===== src/rtl/pid_pkg.sv =====
// pid_pkg: definitions shared by the PID sequencer and the integral stage.
//   N_DEF        default data width of yk/rk/ik/uk
//   INT_PIPE_LAT register depth of the integral stage (yk/rk stable -> sum valid)
//   state_t      sequencer FSM states
package pid_pkg;

  localparam int N_DEF        = 8;
  localparam int INT_PIPE_LAT = 2;

  typedef enum logic [2:0] {
    IDLE,
    REQ,
    WAIT_ADC,
    LOAD,
    PIPE,
    UPD_IK,
    UPD_IK1,
    OUT
  } state_t;

endpackage


===== src/rtl/pid_tick_gen.sv =====
// pid_tick_gen: sample-period divider for the PID sequencer.
// Ports:
//   clk   in  system clock, rising edge
//   reset in  asynchronous active-high reset
//   start in  1 = count 0..TS_DIV-1 and wrap, 0 = hold count at 0
//   tick  out high in the cycle the count equals TS_DIV-1 (while start=1)
module pid_tick_gen #(
  parameter int TS_DIV = 100
) (
  input  logic clk,
  input  logic reset,
  input  logic start,
  output logic tick
);

  localparam int CW = (TS_DIV > 1) ? $clog2(TS_DIV) : 1;

  logic [CW-1:0] cnt;
  logic          at_end;

  assign at_end = (cnt == CW'(TS_DIV - 1));
  assign tick   = start && at_end;

  always_ff @(posedge clk or posedge reset) begin
    if (reset)              cnt <= '0;
    else if (!start || at_end) cnt <= '0;
    else                    cnt <= cnt + CW'(1);
  end

endmodule


===== src/rtl/pid_seq_ctrl.sv =====
// pid_seq_ctrl: control sequencer upstream of the PID integral-term stage.
// Each sample tick: request an ADC conversion, latch measurement/setpoint onto
// yk/rk, wait out the integral pipeline, strobe enable_ik then enable_ik_1,
// and capture ik_in as uk_out with a one-cycle uk_valid. All outputs registered.
// Ports:
//   clk, reset            clock (rising) / asynchronous active-high reset
//   start                 level: 1 = free-run sampling, 0 = stop after current sequence
//   adc_data, adc_valid   conversion result and its single-cycle strobe
//   setpoint              reference, sampled in LOAD
//   ik_in                 integral-stage result
//   adc_req               single-cycle conversion request
//   yk, rk                registered measurement / reference to the integral stage
//   enable_ik, enable_ik_1 one-cycle strobes to the integral stage
//   uk_out, uk_valid      controller output and its one-cycle valid pulse
//   busy                  FSM not in IDLE
//   overrun, adc_err      sticky: tick while busy / ADC timeout
//   ovr_count             saturating overrun count; built only when
//                         PID_SEQ_OVR_COUNT_EN is defined, otherwise tied to 0
module pid_seq_ctrl
  import pid_pkg::*;
#(
  parameter int N        = N_DEF,
  parameter int PIPE_LAT = INT_PIPE_LAT,
  parameter int TS_DIV   = 100,
  parameter int ADC_TO   = 15
) (
  input  logic         clk,
  input  logic         reset,
  input  logic         start,
  input  logic [N-1:0] adc_data,
  input  logic         adc_valid,
  input  logic [N-1:0] setpoint,
  input  logic [N-1:0] ik_in,
  output logic         adc_req,
  output logic [N-1:0] yk,
  output logic [N-1:0] rk,
  output logic         enable_ik,
  output logic         enable_ik_1,
  output logic [N-1:0] uk_out,
  output logic         uk_valid,
  output logic         busy,
  output logic         overrun,
  output logic         adc_err,
  output logic [7:0]   ovr_count
);

  localparam int CMAX = (ADC_TO > PIPE_LAT) ? ADC_TO : PIPE_LAT;
  localparam int CW   = $clog2(CMAX + 1);

  state_t        state, nxt;
  logic [CW-1:0] cnt, cnt_nxt;
  logic [N-1:0]  adc_hold;
  logic          tick, timeout, ovr_evt;

  pid_tick_gen #(.TS_DIV(TS_DIV)) u_tick (
    .clk   (clk),
    .reset (reset),
    .start (start),
    .tick  (tick)
  );

  // One counter serves both the ADC wait and the pipeline wait; it is cleared
  // on the cycle before each of those states is entered.
  always_comb begin
    nxt     = state;
    cnt_nxt = cnt;
    timeout = 1'b0;
    case (state)
      IDLE:     if (tick) nxt = REQ;
      REQ: begin
        nxt     = WAIT_ADC;
        cnt_nxt = '0;
      end
      WAIT_ADC: begin
        if (adc_valid) begin
          nxt = LOAD;
        end else if (cnt == CW'(ADC_TO - 1)) begin
          nxt     = IDLE;
          timeout = 1'b1;
        end else begin
          cnt_nxt = cnt + CW'(1);
        end
      end
      LOAD: begin
        nxt     = PIPE;
        cnt_nxt = '0;
      end
      PIPE: begin
        if (cnt == CW'(PIPE_LAT - 1)) nxt = UPD_IK;
        else                          cnt_nxt = cnt + CW'(1);
      end
      UPD_IK:   nxt = UPD_IK1;
      UPD_IK1:  nxt = OUT;
      OUT:      nxt = IDLE;
      default:  nxt = IDLE;
    endcase
    // Ticks arriving while busy (including the OUT cycle) are dropped.
    ovr_evt = tick && (state != IDLE);
  end

  always_ff @(posedge clk or posedge reset) begin
    if (reset) begin
      state <= IDLE;
      cnt   <= '0;
    end else begin
      state <= nxt;
      cnt   <= cnt_nxt;
    end
  end

  // Control outputs are decoded from the next state so each is a register
  // that is high exactly while the FSM sits in the corresponding state.
  // adc_data is only valid alongside adc_valid, so it is held internally and
  // moved to yk together with rk at the LOAD edge.
  always_ff @(posedge clk or posedge reset) begin
    if (reset) begin
      adc_req     <= 1'b0;
      enable_ik   <= 1'b0;
      enable_ik_1 <= 1'b0;
      uk_valid    <= 1'b0;
      busy        <= 1'b0;
      overrun     <= 1'b0;
      adc_err     <= 1'b0;
      adc_hold    <= '0;
      yk          <= '0;
      rk          <= '0;
      uk_out      <= '0;
    end else begin
      adc_req     <= (nxt == REQ);
      enable_ik   <= (nxt == UPD_IK);
      enable_ik_1 <= (nxt == UPD_IK1);
      uk_valid    <= (nxt == OUT);
      busy        <= (nxt != IDLE);
      if (timeout) adc_err <= 1'b1;
      if (ovr_evt) overrun <= 1'b1;
      if (state == WAIT_ADC && adc_valid) adc_hold <= adc_data;
      if (state == LOAD) begin
        yk <= adc_hold;
        rk <= setpoint;
      end
      if (state == UPD_IK1) uk_out <= ik_in;
    end
  end

`ifdef PID_SEQ_OVR_COUNT_EN
  always_ff @(posedge clk or posedge reset) begin
    if (reset)                              ovr_count <= '0;
    else if (ovr_evt && ovr_count != 8'hFF) ovr_count <= ovr_count + 8'd1;
  end
`else
  assign ovr_count = '0;
`endif

endmodule


===== config.mk =====
export PLATFORM = asap7
export DESIGN_NAME = pid_seq_ctrl
export DESIGN_NICKNAME = d
export VERILOG_FILES = /design/src/rtl/pid_pkg.sv /design/src/rtl/pid_tick_gen.sv /design/src/rtl/pid_seq_ctrl.sv
export SDC_FILE = /design/constraint.sdc
export NUM_CORES = 1
export LEC_CHECK = 0
export ABC_AREA = 0
export BUFFER_PORTS_ARGS = -buffer_cell BUFx2_ASAP7_75t_R
export CAP_MARGIN = 10
export CORE_MARGIN = 1.2
export CORE_UTILIZATION = 45
export CORNER = WC
export CTS_CLUSTER_DIAMETER = 8
export CTS_CLUSTER_SIZE = 14
export DETAILED_ROUTE_END_ITERATION = 10
export PLACE_DENSITY = 0.67
export SETUP_SLACK_MARGIN = 30.0
export SLEW_MARGIN = 20
export SYNTH_ARGS = -nofsm -noshare
export SYNTH_HDL_FRONTEND = slang
export SYNTH_SLANG_ARGS = --single-unit

===== constraint.sdc =====
# times in ps, capacitances in fF
create_clock -name clk -period 900 [get_ports clk]
set_clock_uncertainty 20 [all_clocks]
set_input_delay 180 -clock clk [delete_from_list [all_inputs] [get_ports clk]]
set_output_delay 180 -clock clk [all_outputs]
set_load 10 [all_outputs]

==> out/metrics.yaml, run 1 <==
setup_path:
  reg2regPathDepth: 5
  crit_cells: 5
  start_kind: "flip-flop"
  cp-end-kind: "flip-flop"
  crit_fanout: 12
  arrival_ps: 544
  crit_required_ps: 940
  critPathKind: "flip-flop to flip-flop"
  crit_chain: "INVx1 > AND3x1 > AO32x1 > OA21x2 > AO221x1"
  crit_path_max_incr_delay_ps: 138
  path_delay_family: "compound AO/OA/AOI/OAI gates"
  critical_path_buf_inv_count: 1
  crit_slowest_cell: "DFFASRHQNx1"
clocking:
  post-cts-setup-buffers: 0
  h-tree-depth: 2
  clkLatencyLatePin_ps: 85
  root_buffer: "BUFx2"
  numCtsBuffers: 5
  clock-sinks: 53
  cts_tree: "built"
  clock_path_buffers: 2
  path_clk_slew_ps: 70
  ctsResizeCount: 0
  ctsHoldBuffers: 0
detailed_routing:
  route.m4.wl_um: 45
  drtIter0Drc: 83
  drt-pass1-iter-count: 4
  vias_per_cell: 5.616
  dr_wl_m3_um: 288
  totalWireLength_um: 630
  drtAntennaViolNets: 0
  vias: 2370
  drc: 0
  m2Wirelength_um: 256
  wl_per_cell_um: 1.493
sta:
  finalSetupTns_ps: 0
  rsz0062_at_grt: "no"
  timing_hold_violations_final: 0
  fin_crit_sh_pct: 56.00
  slew_headroom_pct: 33.26
  setup_violations: 0
  fin_crit_ps: 504.0
  slew_viol_final: 0
  tightestPinTransition_ps: 213.6
  clock.fmax_mhz: 1984
grt:
  grt.overflow.total: 0
  grt_max_degree: 30
  grtUsageTotal_pct: 6.079
  grt_pass1_wl_um: 1064
  grt_pass1_vias: 2319
floorplan:
  fp-row-count: 32
  die_h_um: 11.43
  die_area_um2: 130.6
  ios: 67
  coreArea_um2: 77.45
  initial_core_util_pct: 47.38
  die_w_um: 11.43
final_layout:
  areaGrowthSynthToFinish_pct: 21.37
  insertedDiodeCount: 0
  instances_no_fill: 422
  fin_nets: 385
  drive_gt1_share_pct: 33.52
  postLayoutCoreUtil_pct: 57.51
yosys:
  synth_cell_types: 29
  synth-warning-count: 1
  ys_seq_elements: 53
  synthCells: 250
  synth_area_um2: 36.70
  synth_area_per_cell_um2: 0.1468
  synth-seq-area-share_pct: 54.75
pwr:
  power.leakage_nw: 504.0
  ir_drop_mv: 0.5804
  p_per_area_mw_per_mm2: 1472
job:
  drv_cap: 0
placed_design:
  gp_congestion: 0.5200
  io_buffers: 58
  placedCellCount: 414
  dp_hpwl_um: 475.6
min_path:
  whs_path_depth: 1
  hold_class: "flip-flop to flip-flop"
status:
  status: "finished, final reports clean"
-- cells by family after synthesis --
family,count (synthesis),share of synthesized area (%)
AOI/OAI and AO/OA,48,13.91
xor gates and xnor gates,3,1.351
buffers and inverters,63,9.972
DFF,53,54.75
other,2,0.2384
and+or+nand+nor,81,19.79
-- area by class of cell --
type / count / area, um2
timing repair buffer: 60 / 4.374
clock buffer: 7 / 0.6124
sequential: 53 / 20.09
tap: 64 / 1.866
inverter: 44 / 1.997
tie: 61 / 2.668
multi-input combinational: 132 / 12.86
fill: 445 / 32.91
clock inverter: 1 / 0.07290
-- metal layers --
| layer | global-route usage, % | share of wire [%] | vias up |
|---|---|---|---|
| M2 | 13.17 | 41 | 1292 |
| M4 | 2.451 | 7.1 | 45 |
| M6 | 0 | 0 | 0 |
| M5 | 2.779 | 6.3 | 0 |
| M7 | 0 | 0 | - |
| M3 | 11.59 | 46 | 98 |
| M1 | - | - | 935 |
-- state kept, by name, summed over array words and instances (netlist names) --
| register | flops |
|---|---|
| enable_ik | 1 |
| adc_hold | 8 |
| cnt | 4 |
| uk_valid | 1 |
| adc_req | 1 |
| enable_ik_1 | 1 |
| state | 3 |
| rk | 8 |
| uk_out | 8 |
| adc_err | 1 |
| u_tick.cnt | 7 |
| busy | 1 |
| yk | 8 |
| overrun | 1 |
-- cells in the mapped netlist --
cell         count  area (um2)
OR3x1           14       1.225
XNOR2x2          1      0.1604
DFFASRHQNx1     53       20.09
NOR3x1           1      0.1604
NAND2x1         21       1.837
OR2x2           10      0.8748
AND3x1          19       1.662
OA21x2          27       2.756
TIEHIx1          1     0.04374
AOI21x1          8      0.9331
BUFx12f          1      0.2624
XNOR2x1          1      0.1750
AND2x2          10      0.8748
OAI21x1          5      0.5832
AO21x1           4      0.3499
AND4x1           2      0.2041
BUFx2           15       1.094
AO21x2           1      0.1021
OR4x1            1      0.1021
BUFx3            2      0.1750
NOR2x1           1     0.08748
AO221x1          1      0.1458
INVx1           43       1.881
BUFx6f           1      0.1458
OR5x1            2      0.2333
AO32x1           2      0.2333
INVx5            1      0.1021
XOR2x2           1      0.1604
TIELOx1          1     0.04374
-- cells in the final DEF (no fill, tap or decap), drive strengths merged --
master / n
OAI21: 5
XNOR2: 2
AND2: 10
NOR2: 1
INV: 45
AO221: 1
BUF: 67
AO32: 2
AND4: 2
AND3: 19
TIELO: 8
OA21: 27
OR2: 10
AOI21: 8
XOR2: 1
OR4: 1
TIEHI: 53
NOR3: 1
OR3: 14
OR5: 2
NAND2: 21
DFFASRHQN: 53
AO21: 5
-- metrics by stage --
stage          total power [W]  setup WS (ps)  hold WS (ps)  cell area [um2]
2_1_floorplan       0.00004034          464.8         57.60            39.28
3_3_place_gp        0.00004188          416.1         62.27            43.86
3_5_place_dp        0.00004190          408.6         61.83            43.86
4_1_cts             0.00006621          396.3         59.38            44.54
5_1_grt             0.00006825          373.1         62.06            44.54
6_report            0.00006559          396.0         58.59            44.54
-- power by group --
part	switching [W]	internal, W
Combinational	0.00000475	0.00000177
Clock	0.0000162	0.00000866
Sequential	0.000000331	0.0000334
Total	0.0000212	0.0000438
-- path summary, 6_finish.rpt --
path                                from     endpoint  slack (ps)
worst max-delay path            state[1]       cnt[3]         396
worst min-delay path             adc_err      adc_err          59
worst max register to register  state[1]       cnt[3]         396
worst min register to register   adc_err      adc_err          59
max in group asynchronous          reset  adc_hold[0]         568
min in group asynchronous          reset        rk[7]         107
No activity file was read; power rests on OpenSTA's default activity.
==> run 2, diff against run 1 <==
Settings changed: ABC_AREA 0 to 1, PLACE_DENSITY 0.67 to 0.66.
Clock period 900 ps to 520 ps, I/O delays scaled along.
==> out/metrics.yaml, run 2 <==
final_layout:
  multi_input_area_um2: 14.38  # +12%
  fin_nets: 420  # +9.1%
  insertedDiodeCount: 0  # unchanged
  areaGrowthSynthToFinish_pct: 20.05
  postLayoutCoreUtil_pct: 55.61  # -1.9 points
  regArea_um2: 20.09  # unchanged
  final_common_cell: "BUFx2"
  drive_gt1_share_pct: 26.46  # -7.1 points
  instances_no_fill: 461  # +9.2%
  final_cell_mix: "BUFx2 (66), INVx1 (59), DFFASRHQNx1 (53), TIEHIx1 (53), AO21x1 (35)"
  fillCellCount: 488  # +9.7%
yosys:
  synth_area_per_cell_um2: 0.1411  # -3.9%
  synthCells: 280  # +12%
  netlist_top_cells_count: "INVx1 (60), DFFASRHQNx1 (53), AO21x1 (35), NOR2x1 (31)"
  synth-simple-area-share_pct: 21.08  # +1.3 points
  synth_compound_area_share_pct: 13.29  # -0.62 points
  synth-seq-area-share_pct: 50.87  # -3.9 points
  synth_area_um2: 39.50  # +7.6%
  yosys.area_share.adder_pct: 0  # unchanged
  synthArstFlopShare_pct: 100.0  # unchanged
  yosys.area.top_type: "DFFASRHQNx1"
  synth_top_area_share_pct: 50.87  # -3.9 points
  synthMostInstantiatedCell: "INVx1"
  synth_cell_types: 26  # -10%
  synth_xor_area_share_pct: 2.030  # +0.68 points
  ys_seq_elements: 53  # unchanged
  ys.flop_type: "DFFASRHQNx1"
  synth_comb_area_leader: "simple AND/OR/NAND/NOR gates"
  synth-warning-count: 1  # unchanged
  synthTopCellsByArea: "DFFASRHQNx1 (51%), AO21x1 (7.8%), NOR2x1 (6.9%)"
detailed_routing:
  vias: 2490  # +5.1%
  wl_per_cell_um: 1.399  # -6.3%
  vias_per_cell: 5.401  # -3.8%
  drc: 0  # unchanged
  drtIter0Drc: 64  # -23%
  drt-pass1-iter-count: 4  # unchanged
  totalWireLength_um: 645  # +2.4%
  drtAntennaViolNets: 0  # unchanged
clocking:
  ctsResizeCount: 0  # unchanged
  cts_tree: "built"
  clock-sinks: 53  # unchanged
  ctsHoldBuffers: 0  # unchanged
  root_buffer: "BUFx2"
  path_clk_slew_ps: 76  # +6 ps
  clock_path_buffers: 2  # unchanged
  numCtsBuffers: 5  # unchanged
  clkLatencyLatePin_ps: 86  # about the same
  post-cts-setup-buffers: 0  # unchanged
  h-tree-depth: 2  # unchanged
sta:
  fin_crit_sh_pct: 84.76  # +29 points
  rsz0062_at_grt: "no"
  whs_ps: 4.573  # -54.02 ps
  finalSetupTns_ps: 0  # unchanged
  fin_crit_ps: 440.7  # -63.23 ps
  slew_headroom_pct: 57.93  # +25 points
  slew_viol_final: 0  # unchanged
  timing_hold_violations_final: 0  # unchanged
  tightestPinTransition_ps: 134.6  # -78.94 ps
  clock.fmax_mhz: 2269  # +14%
  setup_violations: 0  # unchanged
setup_path:
  timing.rr.start: "state[0]"
  crit_required_ps: 568  # -372 ps
  r2r_slack_ps: 79  # -317 ps
  r2r-end: "busy"
  start_kind: "flip-flop"
  arrival_ps: 489  # -55 ps
  reg2regPathDepth: 6  # +1
  crit_fanout: 12  # unchanged
  critPathKind: "flip-flop to flip-flop"
  cp-end-kind: "flip-flop"
  worstSetupEndpoint: "busy"
  crit_start: "state[0]"
job:
  drv_cap: 0  # unchanged
grt:
  use_m2_pct: 12.43  # -0.74 points
  grt_busiest_layer: "M2"
  m4_usage_pct: 1.833  # -0.62 points
  grt.overflow.total: 0  # unchanged
  grtUsageTotal_pct: 5.831  # -0.25 points
  grtUsagem3_pct: 11.86  # +0.27 points
  grt_max_degree: 37  # +23%
  grt_pass1_vias: 2379  # +2.6%
  grt_pass1_wl_um: 1055  # -0.85%
status:
  status: "finished, final reports clean"
pwr:
  pwr-share-clk_pct: 10.5  # -27 points
  switching_share_pct: 48.46  # +16 points
  p_int_w: 0.0001978  # +350%
  combinationalPowerShare_pct: 55.5  # +45 points
  p_per_area_mw_per_mm2: 8114  # +450%
  power_w: 0.0003847  # +490%
  ir_drop_mv: 2.404  # +310%
  pwr-share-seq_pct: 34.0  # -18 points
  power.leakage_nw: 435.9  # -14%
  p_switching_w: 0.0001865  # +780%
floorplan:
  fp-row-count: 34  # +6.3%
  die_area_um2: 138.5  # +6.0%
  die_w_um: 11.77  # +3.0%
  coreArea_um2: 85.26  # +10%
  initial_core_util_pct: 46.32  # -1.1 points
  die_h_um: 11.77  # +3.0%
  ios: 67  # unchanged
min_path:
  hold_class: "primary input to asynchronous set/reset pin"
placed_design:
  dp_hpwl_um: 507.9  # +6.8%
  io_buffers: 58  # unchanged
  placedCellCount: 453  # +9.4%
  gp_congestion: 0.5404  # +3.9%
-- run 2: cell types whose count changed after synthesis, moves of 6 or more --
| cell | change |
|---|---|
| OR3x1 | -13 |
| NOR2x1 | +30 |
| BUFx2 | -6 |
| OAI21x1 | +9 |
| INVx1 | +17 |
| AO21x1 | +31 |
| OA21x2 | -25 |
| NAND2x1 | -8 |
| OR2x2 | -9 |
-- run 2: layer usage --
layer	up-vias	routed length, um
M2	1329	227
M3	129	309
M1	993	-
M7	-	0
M5	0	43
M4	39	65
M6	0	0
-- run 2: how the worst min path moves through the flow --
stage,startpoint,slack (ps),endpoint,cells past startpoint
6_report,reset,5,rk[4],2
5_1_grt,reset,2,rk[4],2
4_1_cts,reset,6,rk[4],2
3_5_place_dp,overrun,66,overrun,1
3_3_place_gp,overrun,63,overrun,1
2_1_floorplan,overrun,58,overrun,1
-- run 2: stage by stage --
stage               setup slack, ps  cell area, um2
finish                        79.25           47.41
CTS                           79.24           47.41
global route                  60.19           47.41
detailed placement            85.55           46.80
floorplan                     138.3           42.08
global placement              89.36           46.80
-- run 2: worst max-delay path, stage by stage, from the launching register on --
cell and delay, ps:
DFFASRHQNx1 143, INVx4 29, NOR2x2 52, NAND2x1 72, NAND3x1 52, NOR2x1 33
NAND2x1 20
-- run 2: power by group through the flow --
stage                     clock (W)  combinational, W  sequential, W
final                     0.0000405          0.000213       0.000131
after global routing      0.0000438          0.000224       0.000133
after CTS                 0.0000413          0.000215       0.000131
after detailed placement          0          0.000215       0.000133
after global placement            0          0.000213       0.000133
after floorplan                   0          0.000203       0.000130
-- run 2: cells by family (layout without fill, tap and decap cells) --
| logic type | Yosys count | after routing |
|---|---|---|
| other | 2 | 61 |
| and+or+nand+nor | 84 | 84 |
| xor gates and xnor gates | 5 | 5 |
| buffers and inverters | 82 | 136 |
| AOI/OAI and AO/OA | 54 | 54 |
| DFF | 53 | 53 |
-- run 2: area by class of cell --
type | instances | area share [%]
tie | 61 | 5.627
inverter | 66 | 6.427
sequential | 53 | 42.37
clock inverter | 2 | 0.3690
clock buffer | 6 | 0.9225
multi-input combinational | 143 | 30.32
timing repair buffer | 62 | 9.779
tap | 68 | 4.182
==> run 3, diff against run 2 <==
Settings changed: PLACE_DENSITY 0.66 to 0.69.
Clock period 520 ps to 355 ps, I/O delays scaled along.
==> out/metrics.yaml, run 3 (synthesized netlist as in run 2, its figures left out) <==
placed_design:
  dp_hpwl_um: 526.1  # +3.6%
  gp_congestion: 0.5306  # -1.8%
  io_buffers: 58  # unchanged
  dp_slack_ps: -22.76  # -108.3 ps
detailed_routing:
  drtAntennaViolNets: 0  # unchanged
  route.m4.wl_um: 60  # -7.7%
  top_layer: "M5"
  dr_wl_m3_um: 382  # +24%
  vias_per_cell: 5.289  # -2.1%
  totalWireLength_um: 776  # +20%
  wl_per_cell_um: 1.383  # -1.1%
  drtIter0Drc: 41  # -36%
  vias: 2967  # +19%
  drt-pass1-iter-count: 2  # -2
  m2Wirelength_um: 298  # +31%
  drc: 0  # unchanged
sta:
  clock.fmax_mhz: 2729  # +20%
  timing_hold_violations_final: 0  # unchanged
  fin_ws_ps: -11.39  # -90.65 ps
  slew_headroom_pct: 50.96  # -7.0 points
  fin_crit_ps: 366.4  # -74.35 ps
  tightestPinTransition_ps: 156.9  # +22.30 ps
  whs_ps: 8.122  # +3.549 ps
  fin_crit_sh_pct: 103.2  # +18 points
  slew_viol_final: 0  # unchanged
  setup_violations: 34  # +34
  rsz0062_at_grt: "yes"
grt:
  grt_max_degree: 54  # +46%
  grt_pass1_wl_um: 1265  # +20%
  grt_pass1_vias: 2802  # +18%
  grtUsageTotal_pct: 7.021  # +1.2 points
  grt.overflow.total: 0  # unchanged
pwr:
  ir_drop_mv: 4.494  # +87%
  switching_share_pct: 44.15  # -4.3 points
  pwr-share-clk_pct: 9.1  # -1.4 points
  p_int_w: 0.0003846  # +94%
  pwr-share-seq_pct: 26.4  # -7.6 points
  p_switching_w: 0.0003046  # +63%
  p_per_area_mw_per_mm2: 11670  # +44%
  combinationalPowerShare_pct: 64.5  # +9.0 points
  power.leakage_nw: 720.4  # +65%
status:
  violations: "setup timing"
  status: "finished with violations"
clocking:
  clkLatencyLatePin_ps: 86  # about the same
  root_buffer: "BUFx2"
  h-tree-depth: 2  # unchanged
  cts_tree: "built"
  path_clk_slew_ps: 71  # -5 ps
  clock_path_buffers: 2  # unchanged
  numCtsBuffers: 5  # unchanged
  clock-sinks: 53  # unchanged
setup_path:
  timing.rr.start: "state[0]"
  cp-end-kind: "flip-flop"
  crit_fanout: 5  # -7
  critPathKind: "flip-flop to flip-flop"
  crit_required_ps: 393  # -175 ps
  r2r_slack_ps: -11  # -91 ps
  reg2regPathDepth: 6  # unchanged
  r2r-end: "uk_out[7]"
  arrival_ps: 405  # -84 ps
  start_kind: "flip-flop"
floorplan:
  initial_core_util_pct: 46.32  # unchanged
  die_w_um: 11.77  # unchanged
  fp-row-count: 34  # unchanged
  coreArea_um2: 85.26  # unchanged
  ios: 67  # unchanged
  die_h_um: 11.77  # unchanged
  die_area_um2: 138.5  # unchanged
min_path:
  whs_path_depth: 3
  hold_end: "adc_hold[1]"
  hold_class: "primary input to flip-flop"
  hold_start: "adc_data[1]"
final_layout:
  postLayoutCoreUtil_pct: 69.32  # +14 points
  final_common_cell: "BUFx2"
  drive_gt1_share_pct: 45.03  # +19 points
  insertedDiodeCount: 0  # unchanged
  fin_nets: 521  # +24%
  final_cell_mix: "BUFx2 (115), DFFASRHQNx1 (53), TIEHIx1 (53)"
  areaGrowthSynthToFinish_pct: 49.65
job:
  drv_cap: 0  # unchanged
## run 3: what timing repair did
| item | CTS | global route |
|---|---|---|
| endpoints found under the hold margin | 21 | 8 |
| endpoints found under the setup margin | 80 | 79 |
| setup buffers | 31 | 13 |
| cloned | 2 | 1 |
| pin swaps | 18 | 16 |
| resized for setup | 118 | 6 |
| hold buffers | 21 | 8 |
## run 3: worst max path at each step
stage	from	to	depth (start not counted)
after CTS	state[0]	adc_hold[2]	6
after detailed placement	state[0]	cnt[0]	8
after global routing	state[1]	cnt[1]	8
after global placement	state[0]	cnt[2]	8
after floorplan	state[0]	cnt[0]	8
final	state[0]	uk_out[7]	6
## run 3: worst max-delay path, cell delays in order (launching register included)
cell,delay [ps]
DFFASRHQNx1,129
INVx4,22
NOR2x2,29
BUFx6f,36
NAND2x2,34
BUFx6f,38
AO21x1,29
## run 3: through the flow
step | TNS (ps) | cell area [um2] | cells | total power (W)
after floorplan | -258.2 | 42.84 | 339 | 0.0004995
after global placement | -121.5 | 49.76 | 478 | 0.0005502
after detailed placement | -176.8 | 49.76 | 478 | 0.0005531
after CTS | -250.8 | 57.30 | 539 | 0.0006777
after global routing | -730.2 | 59.11 | 561 | 0.0007161
final | -202.7 | 59.11 | 561 | 0.0006899
## run 3: area by class of cell
type | count | area [um2]
Timing Repair Buffer | 163 | 15.22
Multi-Input combinational cell | 143 | 15.28
Clock inverter | 1 | 0.07290
Sequential cell | 53 | 20.09
Tap cell | 68 | 1.983
Clock buffer | 6 | 0.5686
Tie cell | 61 | 2.668
Fill cell | 423 | 26.16
Inverter | 66 | 3.222
## run 3: metal layers
metal | vias up | GRT usage (%)
M7 | - | 0
M4 | 36 | 2.037
M2 | 1593 | 15.70
M6 | 0 | 0
M5 | 0 | 2.465
M3 | 146 | 14.16
M1 | 1192 | -
## run 3: power by group through the flow
stage	clock network, W	logic, W	registers (W)
after CTS	0.0000646	0.000431	0.000182
after floorplan	0	0.000309	0.000190
after global placement	0	0.000362	0.000188
after detailed placement	0	0.000365	0.000188
after global routing	0.0000682	0.000464	0.000184
final	0.0000629	0.000445	0.000182
